[src/rtl/asl_filter_pkg.sv]
// Shared types for the ASL prediction filter: FSM states, class/ASCII types
// and the class-index to letter mapping (J and Z are motion signs, so absent).
package asl_filter_pkg;

  typedef enum logic [1:0] {
    IDLE   = 2'd0,
    COUNT  = 2'd1,
    LOCKED = 2'd2
  } state_t;

  localparam int NUM_CLASSES_DEF = 24;

  typedef logic [4:0] class_idx_t;
  typedef logic [7:0] ascii_t;

  function automatic ascii_t idx_to_ascii(input class_idx_t idx);
    ascii_t r_ch;
    if (idx >= 5'(NUM_CLASSES_DEF)) begin
      r_ch = 8'h3F;
    end else if (idx <= 5'd8) begin
      r_ch = 8'h41 + {3'b000, idx};
    end else begin
      // indices past 'I' skip over 'J'
      r_ch = 8'h42 + {3'b000, idx};
    end
    return r_ch;
  endfunction

endpackage

[src/rtl/asl_letter_lut.sv]
// Combinational class-index to ASCII letter lookup used on the commit path.
module asl_letter_lut
  import asl_filter_pkg::*;
(
  input  logic [4:0] i_idx,
  output logic [7:0] o_ascii
);

  assign o_ascii = idx_to_ascii(i_idx);

endmodule

[src/rtl/asl_prediction_filter.sv]
// Debounces argmax winners into committed ASCII letters on a ready/valid port.
// Optional stale-candidate timeout enabled by defining ASL_FILTER_TIMEOUT_EN.
module asl_prediction_filter
  import asl_filter_pkg::*;
#(
  parameter int          NUM_CLASSES    = NUM_CLASSES_DEF,
  parameter int          STABLE_COUNT   = 4,
  parameter logic [7:0]  SCORE_THRESH   = 8'd64
`ifdef ASL_FILTER_TIMEOUT_EN
  ,
  parameter int          TIMEOUT_CYCLES = 50_000_000
`endif
)
(
  input  logic        clk,
  input  logic        reset,
  input  logic [7:0]  data_in,
  input  logic [4:0]  idx_in,
  input  logic        valid_i,
  output logic [7:0]  letter_ascii,
  output logic [4:0]  letter_idx,
  output logic        out_valid,
  input  logic        out_ready,
  output logic        overflow_o,
  output logic        illegal_o,
  output logic [15:0] commit_count
);

  localparam logic [3:0] STABLE_N = 4'(STABLE_COUNT);
  localparam logic [5:0] NUM_N    = 6'(NUM_CLASSES);

  state_t      r_state, w_state_next;
  logic [4:0]  r_cand, w_cand_next;
  logic [3:0]  r_count, w_count_next;
  logic        w_legal, w_qual, w_new_cand, w_commit, w_illegal_beat, w_timeout;
  logic [7:0]  w_ascii;

  logic [7:0]  r_letter_ascii;
  logic [4:0]  r_letter_idx;
  logic        r_out_valid, r_overflow, r_illegal;
  logic [15:0] r_commit_count;

  assign w_legal    = {1'b0, idx_in} < NUM_N;
  assign w_qual     = valid_i & w_legal & (data_in >= SCORE_THRESH);
  assign w_new_cand = (r_state == IDLE) || (idx_in != r_cand);

`ifdef ASL_FILTER_TIMEOUT_EN
  localparam int TMR_W = (TIMEOUT_CYCLES > 2) ? $clog2(TIMEOUT_CYCLES) : 1;
  logic [TMR_W-1:0] r_timer;

  // a valid_i in the timeout cycle wins, so the timer only fires when idle
  assign w_timeout = (r_state != IDLE) && !valid_i &&
                     (r_timer == TMR_W'(TIMEOUT_CYCLES - 1));

  always_ff @(posedge clk) begin
    if (reset || valid_i || (r_state == IDLE) || w_timeout) begin
      r_timer <= '0;
    end else begin
      r_timer <= r_timer + 1'b1;
    end
  end
`else
  assign w_timeout = 1'b0;
`endif

  always_ff @(posedge clk) begin
    if (reset) begin
      r_state <= IDLE;
      r_cand  <= '0;
      r_count <= '0;
    end else begin
      r_state <= w_state_next;
      r_cand  <= w_cand_next;
      r_count <= w_count_next;
    end
  end

  always_comb begin
    w_state_next = r_state;
    w_cand_next  = r_cand;
    w_count_next = r_count;
    if (valid_i) begin
      if (!w_qual) begin
        // a low-confidence gap re-arms emission of the same letter
        w_state_next = IDLE;
        w_count_next = '0;
      end else if (w_new_cand) begin
        w_cand_next  = idx_in;
        w_count_next = 4'd1;
        w_state_next = (STABLE_N == 4'd1) ? LOCKED : COUNT;
      end else if (r_state == COUNT) begin
        w_count_next = r_count + 4'd1;
        if (r_count + 4'd1 == STABLE_N) begin
          w_state_next = LOCKED;
        end
      end
    end else if (w_timeout) begin
      w_state_next = IDLE;
      w_count_next = '0;
    end
  end

  always_comb begin
    w_illegal_beat = valid_i & ~w_legal;
    w_commit       = 1'b0;
    if (w_qual) begin
      if (w_new_cand) begin
        w_commit = (STABLE_N == 4'd1);
      end else if (r_state == COUNT) begin
        w_commit = (r_count + 4'd1 == STABLE_N);
      end
    end
  end

  asl_letter_lut u_lut (
    .i_idx   (idx_in),
    .o_ascii (w_ascii)
  );

  always_ff @(posedge clk) begin
    if (reset) begin
      r_letter_ascii <= '0;
      r_letter_idx   <= '0;
      r_out_valid    <= 1'b0;
      r_overflow     <= 1'b0;
      r_illegal      <= 1'b0;
      r_commit_count <= '0;
    end else begin
      if (w_illegal_beat) begin
        r_illegal <= 1'b1;
      end
      if (w_commit) begin
        // an unaccepted letter is never overwritten
        if (r_out_valid && !out_ready) begin
          r_overflow <= 1'b1;
        end else begin
          r_letter_ascii <= w_ascii;
          r_letter_idx   <= idx_in;
          r_out_valid    <= 1'b1;
          r_commit_count <= r_commit_count + 16'd1;
        end
      end else if (r_out_valid && out_ready) begin
        r_out_valid <= 1'b0;
      end
    end
  end

  assign letter_ascii = r_letter_ascii;
  assign letter_idx   = r_letter_idx;
  assign out_valid    = r_out_valid;
  assign overflow_o   = r_overflow;
  assign illegal_o    = r_illegal;
  assign commit_count = r_commit_count;

endmodule

[config.mk]
export PLATFORM = asap7
export DESIGN_NAME = asl_prediction_filter
export DESIGN_NICKNAME = d
export VERILOG_FILES = /design/src/rtl/asl_filter_pkg.sv /design/src/rtl/asl_letter_lut.sv /design/src/rtl/asl_prediction_filter.sv
export SDC_FILE = /design/constraint.sdc
export NUM_CORES = 1
export LEC_CHECK = 0
export BUFFER_PORTS_ARGS = -buffer_cell BUFx2_ASAP7_75t_R
export CELL_PAD_IN_SITES_DETAIL_PLACEMENT = 1
export CELL_PAD_IN_SITES_GLOBAL_PLACEMENT = 2
export CORE_MARGIN = 3
export CORE_UTILIZATION = 38
export CORNER = TC
export DETAILED_ROUTE_END_ITERATION = 10
export HOLD_SLACK_MARGIN = 6.0
export PLACE_DENSITY_LB_ADDON = 0.1
export SYNTH_ARGS = -nofsm -noshare
export SYNTH_HDL_FRONTEND = slang
export SYNTH_SLANG_ARGS = --single-unit
[constraint.sdc]
# times in ps, capacitances in fF
create_clock -name clk -period 400 [get_ports clk]
set_input_delay 80 -clock clk [delete_from_list [all_inputs] [get_ports clk]]
set_output_delay 80 -clock clk [all_outputs]
set_load 2 [all_outputs]
==> out/metrics.csv, run 1 <==
metric;value;unit
synth-seq-cells;42;
clock-root-buffer;BUFx2;
cts-htree-levels;2;
synth.top_cell.area_share;36.1;%
io_pins;49;
numCtsBuffers;5;
wl_per_cell;2.03;um
wl_m2;319;um
clk_pin_slew;39;ps
drv_slew;0;
finalHoldViolCount;0;
rsz0062_at_grt;false;
crit_fanout;11;
status;finished clean;
synth_nets;295;
grt_pass1_wl;1.22;mm
fmax;3120;MHz
clk_latency;55;ps
firstDrtPassIters;4;
power.total;0.223;mW
die-area;239;um2
cp-end-kind;flop;
wl;774;um
die_w;15.4;um
p_per_area;5770;nW/um2
drive_above_1_share;31.5;%
wl_m3;368;um
rows;34;
syn_area;33.9;um2
slew_headroom;66.3;%
grt_max_degree;27;
grt_remaining_overflow;0;
dr.max_layer_used;M5;
syn-instance-count;278;
cts_tree;built;
seq_area;12.2;um2
worstRegToRegCells;5;
synth_area_per_cell;0.122;um2
antenna_cells;0;
drtIter0Drc;49;
first_global_vias;2354;
drc;0;
avgViaCountPerCell;6.56;
hold_depth;1;
async_flop_share;0;%
hold_buffers;0;
synthTopCellsByArea;DFFHQNx1 (36%), AO21x1 (6.2%), INVx1 (5.7%);
fillers;601;
ant_nets;0;
initial_core_util;39.3;%
m4_length;60;um
dp_hpwl;585;um
fin_nets;330;
grt_use_total;3.87;%
syn_to_final_growth;13.9;%
cts_sinks;42;
multiInputGateArea;18.2;um2
yosysTopAreaCell;DFFHQNx1;
rrSetupSlack;79;ps
cts_setup_buffers;0;
routabilityCongestion;0.520;
maxCapViolations;0;
yosysWarnings;1;
cp_data_required_time;454;ps
via_count;2505;
min_period_over_period;80.2;%
p_leak;33.9;nW
portBuffers;41;
skew;5.12;ps
cts_resized;0;
cp-start-kind;flop;
clk_path_buf_depth;2;
setup_viol;0;
min_period;321;ps
fp.dieH;15.4;um
ir_drop;1690;uV
worst_pin_slew;108;ps
ys.flop_type;DFFHQNx1;
fin_tns_setup;0;ps
worstPathArrival;375;ps
critPathKind;flop to flop;
core;86.3;um2
min_path_type;flop to flop;
yosysSeqAreaShare;36.1;%
yosysUniqueCellTypes;33;
## per-layer routing
layer | track usage, % | up-vias
M7 | 0 | -
M6 | 0 | 0
M5 | 1.15 | 0
M4 | 1.67 | 34
M3 | 7.49 | 98
M2 | 8.45 | 1344
M1 | - | 1029
## layout by cell type (no fill, tap or decap), drive strengths merged, types with 4 or more instances in the layout
cell type / count
OA21: 6
OR2: 6
NOR2: 18
AO21: 25
INV: 44
BUF: 54
OAI21: 5
AND5: 9
AOI211: 6
AND3: 19
AND2: 7
OR5: 6
OA211: 12
XOR2: 4
OR3: 11
NAND2: 13
AOI21: 4
DFFHQN: 42
OR4: 10
## area by class of cell
type | instances | share of cell area, %
clock buffer | 8 | 1.96
multi-input combinational | 173 | 47.2
tie | 1 | 0.113
tap | 68 | 5.14
timing repair buffer | 46 | 8.87
sequential | 42 | 31.7
inverter | 44 | 4.98
## final timing paths
| path | startpoint | endpoint |
|---|---|---|
| setup / recovery | r_count[0]$_SDFFE_PP0P_ | letter_idx[2]$_SDFFE_PP0P_ |
| hold / removal | letter_ascii[6]$_SDFFE_PP0P_ | letter_ascii[6]$_SDFFE_PP0P_ |
| setup reg to reg | r_count[0]$_SDFFE_PP0P_ | letter_idx[2]$_SDFFE_PP0P_ |
| hold reg to reg | letter_ascii[6]$_SDFFE_PP0P_ | letter_ascii[6]$_SDFFE_PP0P_ |
## critical path, cell delays in order (launching register included)
cell and delay (ps):
DFFHQNx1 74, NOR2x1 24, AND5x1 55, AND3x1 59, NAND2x1 54, OA211x2 51
## registers in the layout (all words and copies together) (netlist names)
name / flops
out_valid: 1
illegal_o: 1
commit_count: 16
r_count: 4
overflow_o: 1
letter_ascii: 7
letter_idx: 5
r_state: 2
r_cand: 5
## metrics by stage
stage          utilization, %  setup WS (ps)  instances  hold slack [ps]  area (um2)
6_report                 44.8           79.3        382             53.1        38.6
3_3_place_gp             43.9           46.4        374             53.8        37.8
4_1_cts                  44.8           77.0        382             53.6        38.6
3_5_place_dp             43.9           45.4        374             54.6        37.8
2_1_floorplan               -           98.5        278             52.3        33.9
5_1_grt                  44.8           63.5        382             55.0        38.6
## cells in the mapped netlist (3+ instances only)
library cell and instances:
OR4x2 3, AND5x1 9, AND2x2 6, AND3x1 19, OAI21x1 5, BUFx2 12
AOI21x1 4, OR3x1 11, OR4x1 7, OR2x2 6, AO21x1 24, OR5x1 6
INVx1 44, AOI211x1 6, NOR2x1 18, BUFx3 5, OA21x2 6, XOR2x2 4
OA211x2 12, NAND2x1 13, XNOR2x2 3, DFFHQNx1 42
## cell families after synthesis
logic type / count (synthesis) / share of synthesized area [%]
simple gates: 103 / 29.0
compound gates: 63 / 21.5
buf+inv: 62 / 9.98
flops: 42 / 36.1
xor+xnor: 7 / 3.31
other cells: 1 / 0.129
## power breakdown
part / leakage, nW / switching [mW] / total [mW] / internal [mW]
Clock: 0.853 / 0.0405 / 0.0707 / 0.0301
Sequential: 9.24 / 0.00197 / 0.127 / 0.125
Combinational: 23.8 / 0.0135 / 0.0249 / 0.0114
Total: 33.9 / 0.0561 / 0.223 / 0.167
No activity file was read; power rests on OpenSTA's default activity.
==> run 2: changes to the inputs <==
--- a/config.mk
+++ b/config.mk
@@ -9,7 +9,7 @@
 export CELL_PAD_IN_SITES_DETAIL_PLACEMENT = 1
 export CELL_PAD_IN_SITES_GLOBAL_PLACEMENT = 2
 export CORE_MARGIN = 3
-export CORE_UTILIZATION = 38
+export CORE_UTILIZATION = 35
 export CORNER = TC
 export DETAILED_ROUTE_END_ITERATION = 10
 export HOLD_SLACK_MARGIN = 6.0
==> constraint.sdc (replaced) <==
# times in ps, capacitances in fF
create_clock -name clk -period 310 [get_ports clk]
set_input_delay 62 -clock clk [delete_from_list [all_inputs] [get_ports clk]]
set_output_delay 62 -clock clk [all_outputs]
set_load 2 [all_outputs]
==> run 2 against run 1 <==
Sequential share of layout area is 1.3 points lower. First-iteration DRC count is 6.1% higher. Via count is 3.4% higher. Total power is 25% higher. Register-to-register slack worse by 70 ps. Count of clock-buffer cells in the layout is 2 lower. Clock power is 8.6% higher. Worst setup slack worse by 70 ps. Clock skew is 0.10 ps higher. Wire length is 4.9% higher. Design area is 4.3% higher. Core utilization is 1.2 points lower. Critical path type unchanged. Critical endpoint is now commit_count[13]$_SDFFE_PP0P_. Largest power group unchanged. Highest routed layer unchanged.
==> out/metrics.csv, run 2 (synthesis results as in run 1) <==
metric;value;unit;change
status;finished clean;;
drive_above_1_share;35.3;%;+3.8 points
maxCapViolations;0;;unchanged
first_global_vias;2504;;+6.4%
placed_cells;394;;+5.3%
grt_remaining_overflow;0;;unchanged
cts_setup_buffers;0;;unchanged
worst_pin_slew;101;ps;-7.20 ps
p_sw;0.0741;mW;+32%
firstDrtPassIters;2;;-2
cts-htree-levels;2;;unchanged
avgViaCountPerCell;6.46;;-1.5%
swShare;26.7;%;+1.5 points
skew;5.22;ps;+0.105 ps
clock-root-buffer;BUFx2;;
min_period_over_period;96.9;%;+17 points
min_path_type;primary input to flop;;
finalHoldViolCount;0;;unchanged
numCtsBuffers;5;;unchanged
wl_m2;339;um;+6.3%
drv_slew;0;;unchanged
p_leak;36.7;nW;+8.5%
p_per_area;6900;nW/um2;+20%
io_pins;49;;unchanged
p_int;0.204;mW;+22%
clk_path_buf_depth;2;;unchanged
syn_to_final_growth;18.8;%;
final_core_util;43.6;%;-1.2 points
antenna_cells;0;;unchanged
worstRegToRegCells;5;;unchanged
wl_m3;373;um;+1.4%
finalNonFillerCells;401;;+5.0%
initial_core_util;36.7;%;-2.6 points
grt_use_total;3.97;%;+0.096 points
via_count;2589;;+3.4%
clk_latency;55;ps;about the same
portBuffers;41;;unchanged
crit_chain;OR5x1, OR2x2, OR4x1, OR5x1, AOI211x1;;
fmax;3330;MHz;+6.8%
timing.rr.end;commit_count[13]$_SDFFE_PP0P_;;
setup_viol;0;;unchanged
crit_fanout;6;;-5
crit_top_cell;OR5x1;;
routabilityCongestion;0.518;;-0.37%
critPathKind;flop to flop;;
cp-end-kind;flop;;
cp_data_required_time;350;ps;-104 ps
hold_end;r_state[0]$_SDFFE_PP0P_;;
critPathMaxStageDelay;67;ps;-7 ps
seqPwrFrac;58.9;%;+1.8 points
cp-start-kind;flop;;
power_frac_clock;27.6;%;-4.1 points
combPwrFrac;13.5;%;+2.3 points
cts_sinks;42;;unchanged
m4_length;72;um;+20%
die-area;251;um2;+5.2%
fp.dieH;15.8;um;+2.6%
rrSetupSlack;10;ps;-70 ps
dp_hpwl;618;um;+5.7%
mostFrequentLayoutCells;BUFx2 (46), INVx1 (44), DFFHQNx1 (42);;
worstPathArrival;340;ps;-35 ps
grt_pass1_wl;1.28;mm;+5.6%
grt_max_degree;29;;+7.4%
cts_tree;built;;
wl;812;um;+4.9%
min_period;300;ps;-20.3 ps
drc;0;;unchanged
timing.rr.start;commit_count[4]$_SDFFE_PP0P_;;
hold_depth;2;;+1
rows;35;;+2.9%
drtIter0Drc;52;;+6.1%
clk_pin_slew;39;ps;about the same
cpMaxStageDelayCell;DFFHQNx1;;
cp_num_buf_inv;0;;unchanged
min_from;reset;;
ant_nets;0;;unchanged
final_common_cell;BUFx2;;
core;92.4;um2;+7.1%
wl_per_cell;2.02;um;about the same
largest_reg_flops;16;;unchanged
slew_headroom;68.6;%;+2.3 points
rsz0062_at_grt;false;;
fin_nets;348;;+5.5%
ir_drop;1900;uV;+12%
fillers;651;;+8.3%
crit_family;simple AND/OR/NAND/NOR gates;;
die_w;15.8;um;+2.6%
-- run 2: cell count changes in the layout (fill, tap and decap cells not counted), sizes merged --
cell  delta
BUF     +16
INV      +1
-- run 2: timing repair --
action | CTS | global route
hold buffers | 0 | 0
resized for setup | 0 | 1
setup endpoints to repair | 0 | 5
-- run 2: layer usage --
layer	track usage [%]	share of wire (%)	up-vias
M7	0	0	-
M6	0	0	0
M5	1.06	3.3	0
M4	1.86	8.9	28
M3	7.61	46	96
M2	8.74	42	1401
M1	-	-	1064
-- run 2: cell type report --
class | count | area (um2) | share of cell area, %
flip-flops and latches | 42 | 12.2 | 30.4
clock inverters | 1 | 0.0729 | 0.181
multi-input cells | 173 | 18.3 | 45.4
clock buffers | 6 | 0.481 | 1.19
inverters | 44 | 1.92 | 4.78
well taps | 70 | 2.04 | 5.07
repair buffers | 64 | 5.18 | 12.9
tie cells | 1 | 0.0437 | 0.109
-- run 2: worst max path at each step --
stage	startpoint	endpoint	slack (ps)	depth (start not counted)
2_1_floorplan	r_count[0]$_SDFFE_PP0P_	commit_count[4]$_SDFFE_PP0P_	26	7
3_3_place_gp	idx_in[2]	letter_idx[1]$_SDFFE_PP0P_	-6	7
3_5_place_dp	idx_in[2]	letter_idx[1]$_SDFFE_PP0P_	-6	7
4_1_cts	r_cand[2]$_SDFFE_PP0P_	letter_idx[0]$_SDFFE_PP0P_	10	6
5_1_grt	r_state[0]$_SDFFE_PP0P_	commit_count[3]$_SDFFE_PP0P_	0.6	6
6_report	commit_count[4]$_SDFFE_PP0P_	commit_count[13]$_SDFFE_PP0P_	10	5
-- run 2: metrics by stage --
stage          hold WS (ps)  TNS [ps]  setup WS, ps  power, mW  area, um2
3_3_place_gp           53.6     -27.9         -5.89      0.209       39.7
6_report               26.1         0          9.65      0.278       40.3
2_1_floorplan          52.3         0          25.7      0.199       33.9
3_5_place_dp           54.5     -26.8         -5.61      0.209       39.7
4_1_cts                23.2         0          9.94      0.282       40.2
5_1_grt                22.5         0         0.640      0.288       40.3
-- run 2: power by group through the flow --
stage	Combinational [mW]	Clock [mW]	Sequential, mW
floorplan	0.0279	0	0.171
global placement	0.0377	0	0.171
detailed placement	0.0378	0	0.171
CTS	0.0380	0.0799	0.164
global route	0.0398	0.0845	0.164
finish	0.0375	0.0768	0.164
==> run 3: changes to the inputs <==
--- a/config.mk
+++ b/config.mk
@@ -5,13 +5,14 @@
 export SDC_FILE = /design/constraint.sdc
 export NUM_CORES = 1
 export LEC_CHECK = 0
-export BUFFER_PORTS_ARGS = -buffer_cell BUFx2_ASAP7_75t_R
 export CELL_PAD_IN_SITES_DETAIL_PLACEMENT = 1
 export CELL_PAD_IN_SITES_GLOBAL_PLACEMENT = 2
+export CORE_ASPECT_RATIO = 0.9
 export CORE_MARGIN = 3
-export CORE_UTILIZATION = 35
+export CORE_UTILIZATION = 38
 export CORNER = TC
 export DETAILED_ROUTE_END_ITERATION = 10
+export DONT_BUFFER_PORTS = 1
 export HOLD_SLACK_MARGIN = 6.0
 export PLACE_DENSITY_LB_ADDON = 0.1
 export SYNTH_ARGS = -nofsm -noshare
==> run 3 against run 2 <==
Worst hold slack lost 17 ps. Worst setup slack improved by 11 ps. Cell count shrank 13%. Core utilization fell by 0.60 points. Global-route usage is essentially flat. Critical endpoint unchanged.
==> out/metrics.csv, run 3 (synthesis results as in run 1) <==
metric;value;unit;change
status;finished clean;;
swShare;24.0;%;-2.6 points
wl_per_cell;2.31;um;+14%
grt_max_degree;27;;-6.9%
crit_fanout;6;;unchanged
portBuffers;0;;-100%
die_w;16.0;um;+0.72%
cpMaxStageDelayCell;DFFHQNx1;;
largest_reg_flops;16;;unchanged
initial_core_util;39.7;%;+3.0 points
firstDrtPassIters;4;;+2
setup_viol;0;;unchanged
clk_pin_slew;43;ps;+4 ps
fillers;561;;-14%
rsz0062_at_grt;false;;
p_per_area;8180;nW/um2;+19%
seqPwrFrac;54.6;%;-4.3 points
drive_above_1_share;24.6;%;-11 points
cts-htree-levels;2;;unchanged
cp-end-kind;flop;;
p_leak;31.5;nW;-14%
final_common_cell;INVx1;;
cts_tree;built;;
fin_tns_setup;0;ps;unchanged
cts_sinks;42;;unchanged
cp-start-kind;flop;;
cp_num_buf_inv;0;;unchanged
fp.dieH;15.0;um;-5.6%
critPathMaxStageDelay;66;ps;about the same
seq_area;12.2;um2;unchanged
core;85.4;um2;-7.6%
fmax;3450;MHz;+3.6%
clock-root-buffer;BUFx2;;
worstPathArrival;331;ps;-9 ps
p_sw;0.0722;mW;-2.6%
first_global_vias;2267;;-9.5%
drc;0;;unchanged
clk_path_buf_depth;2;;unchanged
drtIter0Drc;37;;-29%
grt_remaining_overflow;0;;unchanged
rows;32;;-8.6%
crit_family;simple AND/OR/NAND/NOR gates;;
ant_nets;0;;unchanged
dp_worst_setup_slack;13.7;ps;+19.3 ps
slew_headroom;64.4;%;-4.2 points
p_int;0.228;mW;+12%
final_core_util;43.0;%;-0.60 points
min_path_type;primary input to flop;;
skew;6.46;ps;+1.24 ps
syn_to_final_growth;8.30;%;
power.total;0.300;mW;+8.1%
ir_drop;2450;uV;+29%
finalHoldViolCount;0;;unchanged
critPathKind;flop to flop;;
min_period;290;ps;-10.5 ps
multiInputGateArea;18.3;um2;unchanged
combPwrFrac;9.1;%;-4.4 points
cp_data_required_time;352;ps;+2 ps
crit_top_cell;OR5x1;;
mostFrequentLayoutCells;INVx1 (44), DFFHQNx1 (42), AO21x1 (24);;
grt_pass1_wl;1.22;mm;-4.9%
clk_latency;56;ps;about the same
fin_nets;300;;-14%
drv_slew;0;;unchanged
hold_ws;8.95;ps;-17.2 ps
wl;805;um;-0.86%
numCtsBuffers;5;;unchanged
antenna_cells;0;;unchanged
dp_hpwl;589;um;-4.6%
die-area;239;um2;-4.9%
power_frac_clock;36.4;%;+8.8 points
cts_setup_buffers;0;;unchanged
via_count;2417;;-6.6%
avgViaCountPerCell;6.95;;+7.6%
io_pins;49;;unchanged
final.setup.worst_slack;20.2;ps;+10.5 ps
worst_pin_slew;114;ps;+13.5 ps
maxCapViolations;0;;unchanged
routabilityCongestion;0.512;;-1.2%
grt_use_total;3.98;%;+0.010 points
min_period_over_period;93.5;%;-3.4 points
crit_chain;OR2x2, OR5x1, OR4x1, OR5x1, AOI211x1;;
[run 3: changes by cell type in the layout (fill, tap and decap cells not counted), sizes merged]
cell  before  now
BUF       70   23
[run 3: routing by layer]
metal	track usage, %	wire length, um
M5	1.16	37
M2	9.52	359
M4	2.28	77
M6	0	0
M3	6.60	330
M7	0	0
[run 3: worst paths after layout]
| kind | start | slack, ps | depth (start not counted) | to |
|---|---|---|---|---|
| setup / recovery | r_count[1]$_SDFFE_PP0P_ | 20 | 5 | commit_count[13]$_SDFFE_PP0P_ |
| hold reg to reg | letter_ascii[6]$_SDFFE_PP0P_ | 54 | 1 | letter_ascii[6]$_SDFFE_PP0P_ |
| setup reg to reg | r_count[1]$_SDFFE_PP0P_ | 20 | 5 | commit_count[13]$_SDFFE_PP0P_ |
| hold / removal | reset | 9 | 2 | commit_count[6]$_SDFFE_PP0P_ |
[run 3: per-stage QoR]
stage	cell area, um2	std cells
global placement	35.4	336
floorplan	33.9	278
CTS	36.4	345
finish	36.7	348
global route	36.7	348
detailed placement	35.4	336
[run 3: timing repair]
item                       in CTS  in global routing
hold endpoints to repair        9                  1
gates resized for setup         0                  1
setup endpoints to repair       0                  5
hold buffers                    1                  3
[run 3: area by class of cell]
type | count | area share, %
Multi-Input combinational cell | 173 | 49.8
Sequential cell | 42 | 33.4
Inverter | 44 | 5.24
Tap cell | 64 | 5.08
Timing Repair Buffer | 16 | 3.81
Clock buffer | 7 | 2.38
Clock inverter | 1 | 0.199
Tie cell | 1 | 0.119
[run 3: power groups by stage]
stage	combinational, mW	sequential, mW	clock [mW]
2_1_floorplan	0.0279	0.171	0
3_3_place_gp	0.0251	0.171	0
3_5_place_dp	0.0252	0.171	0
4_1_cts	0.0264	0.164	0.111
5_1_grt	0.0288	0.164	0.116
6_report	0.0272	0.164	0.109
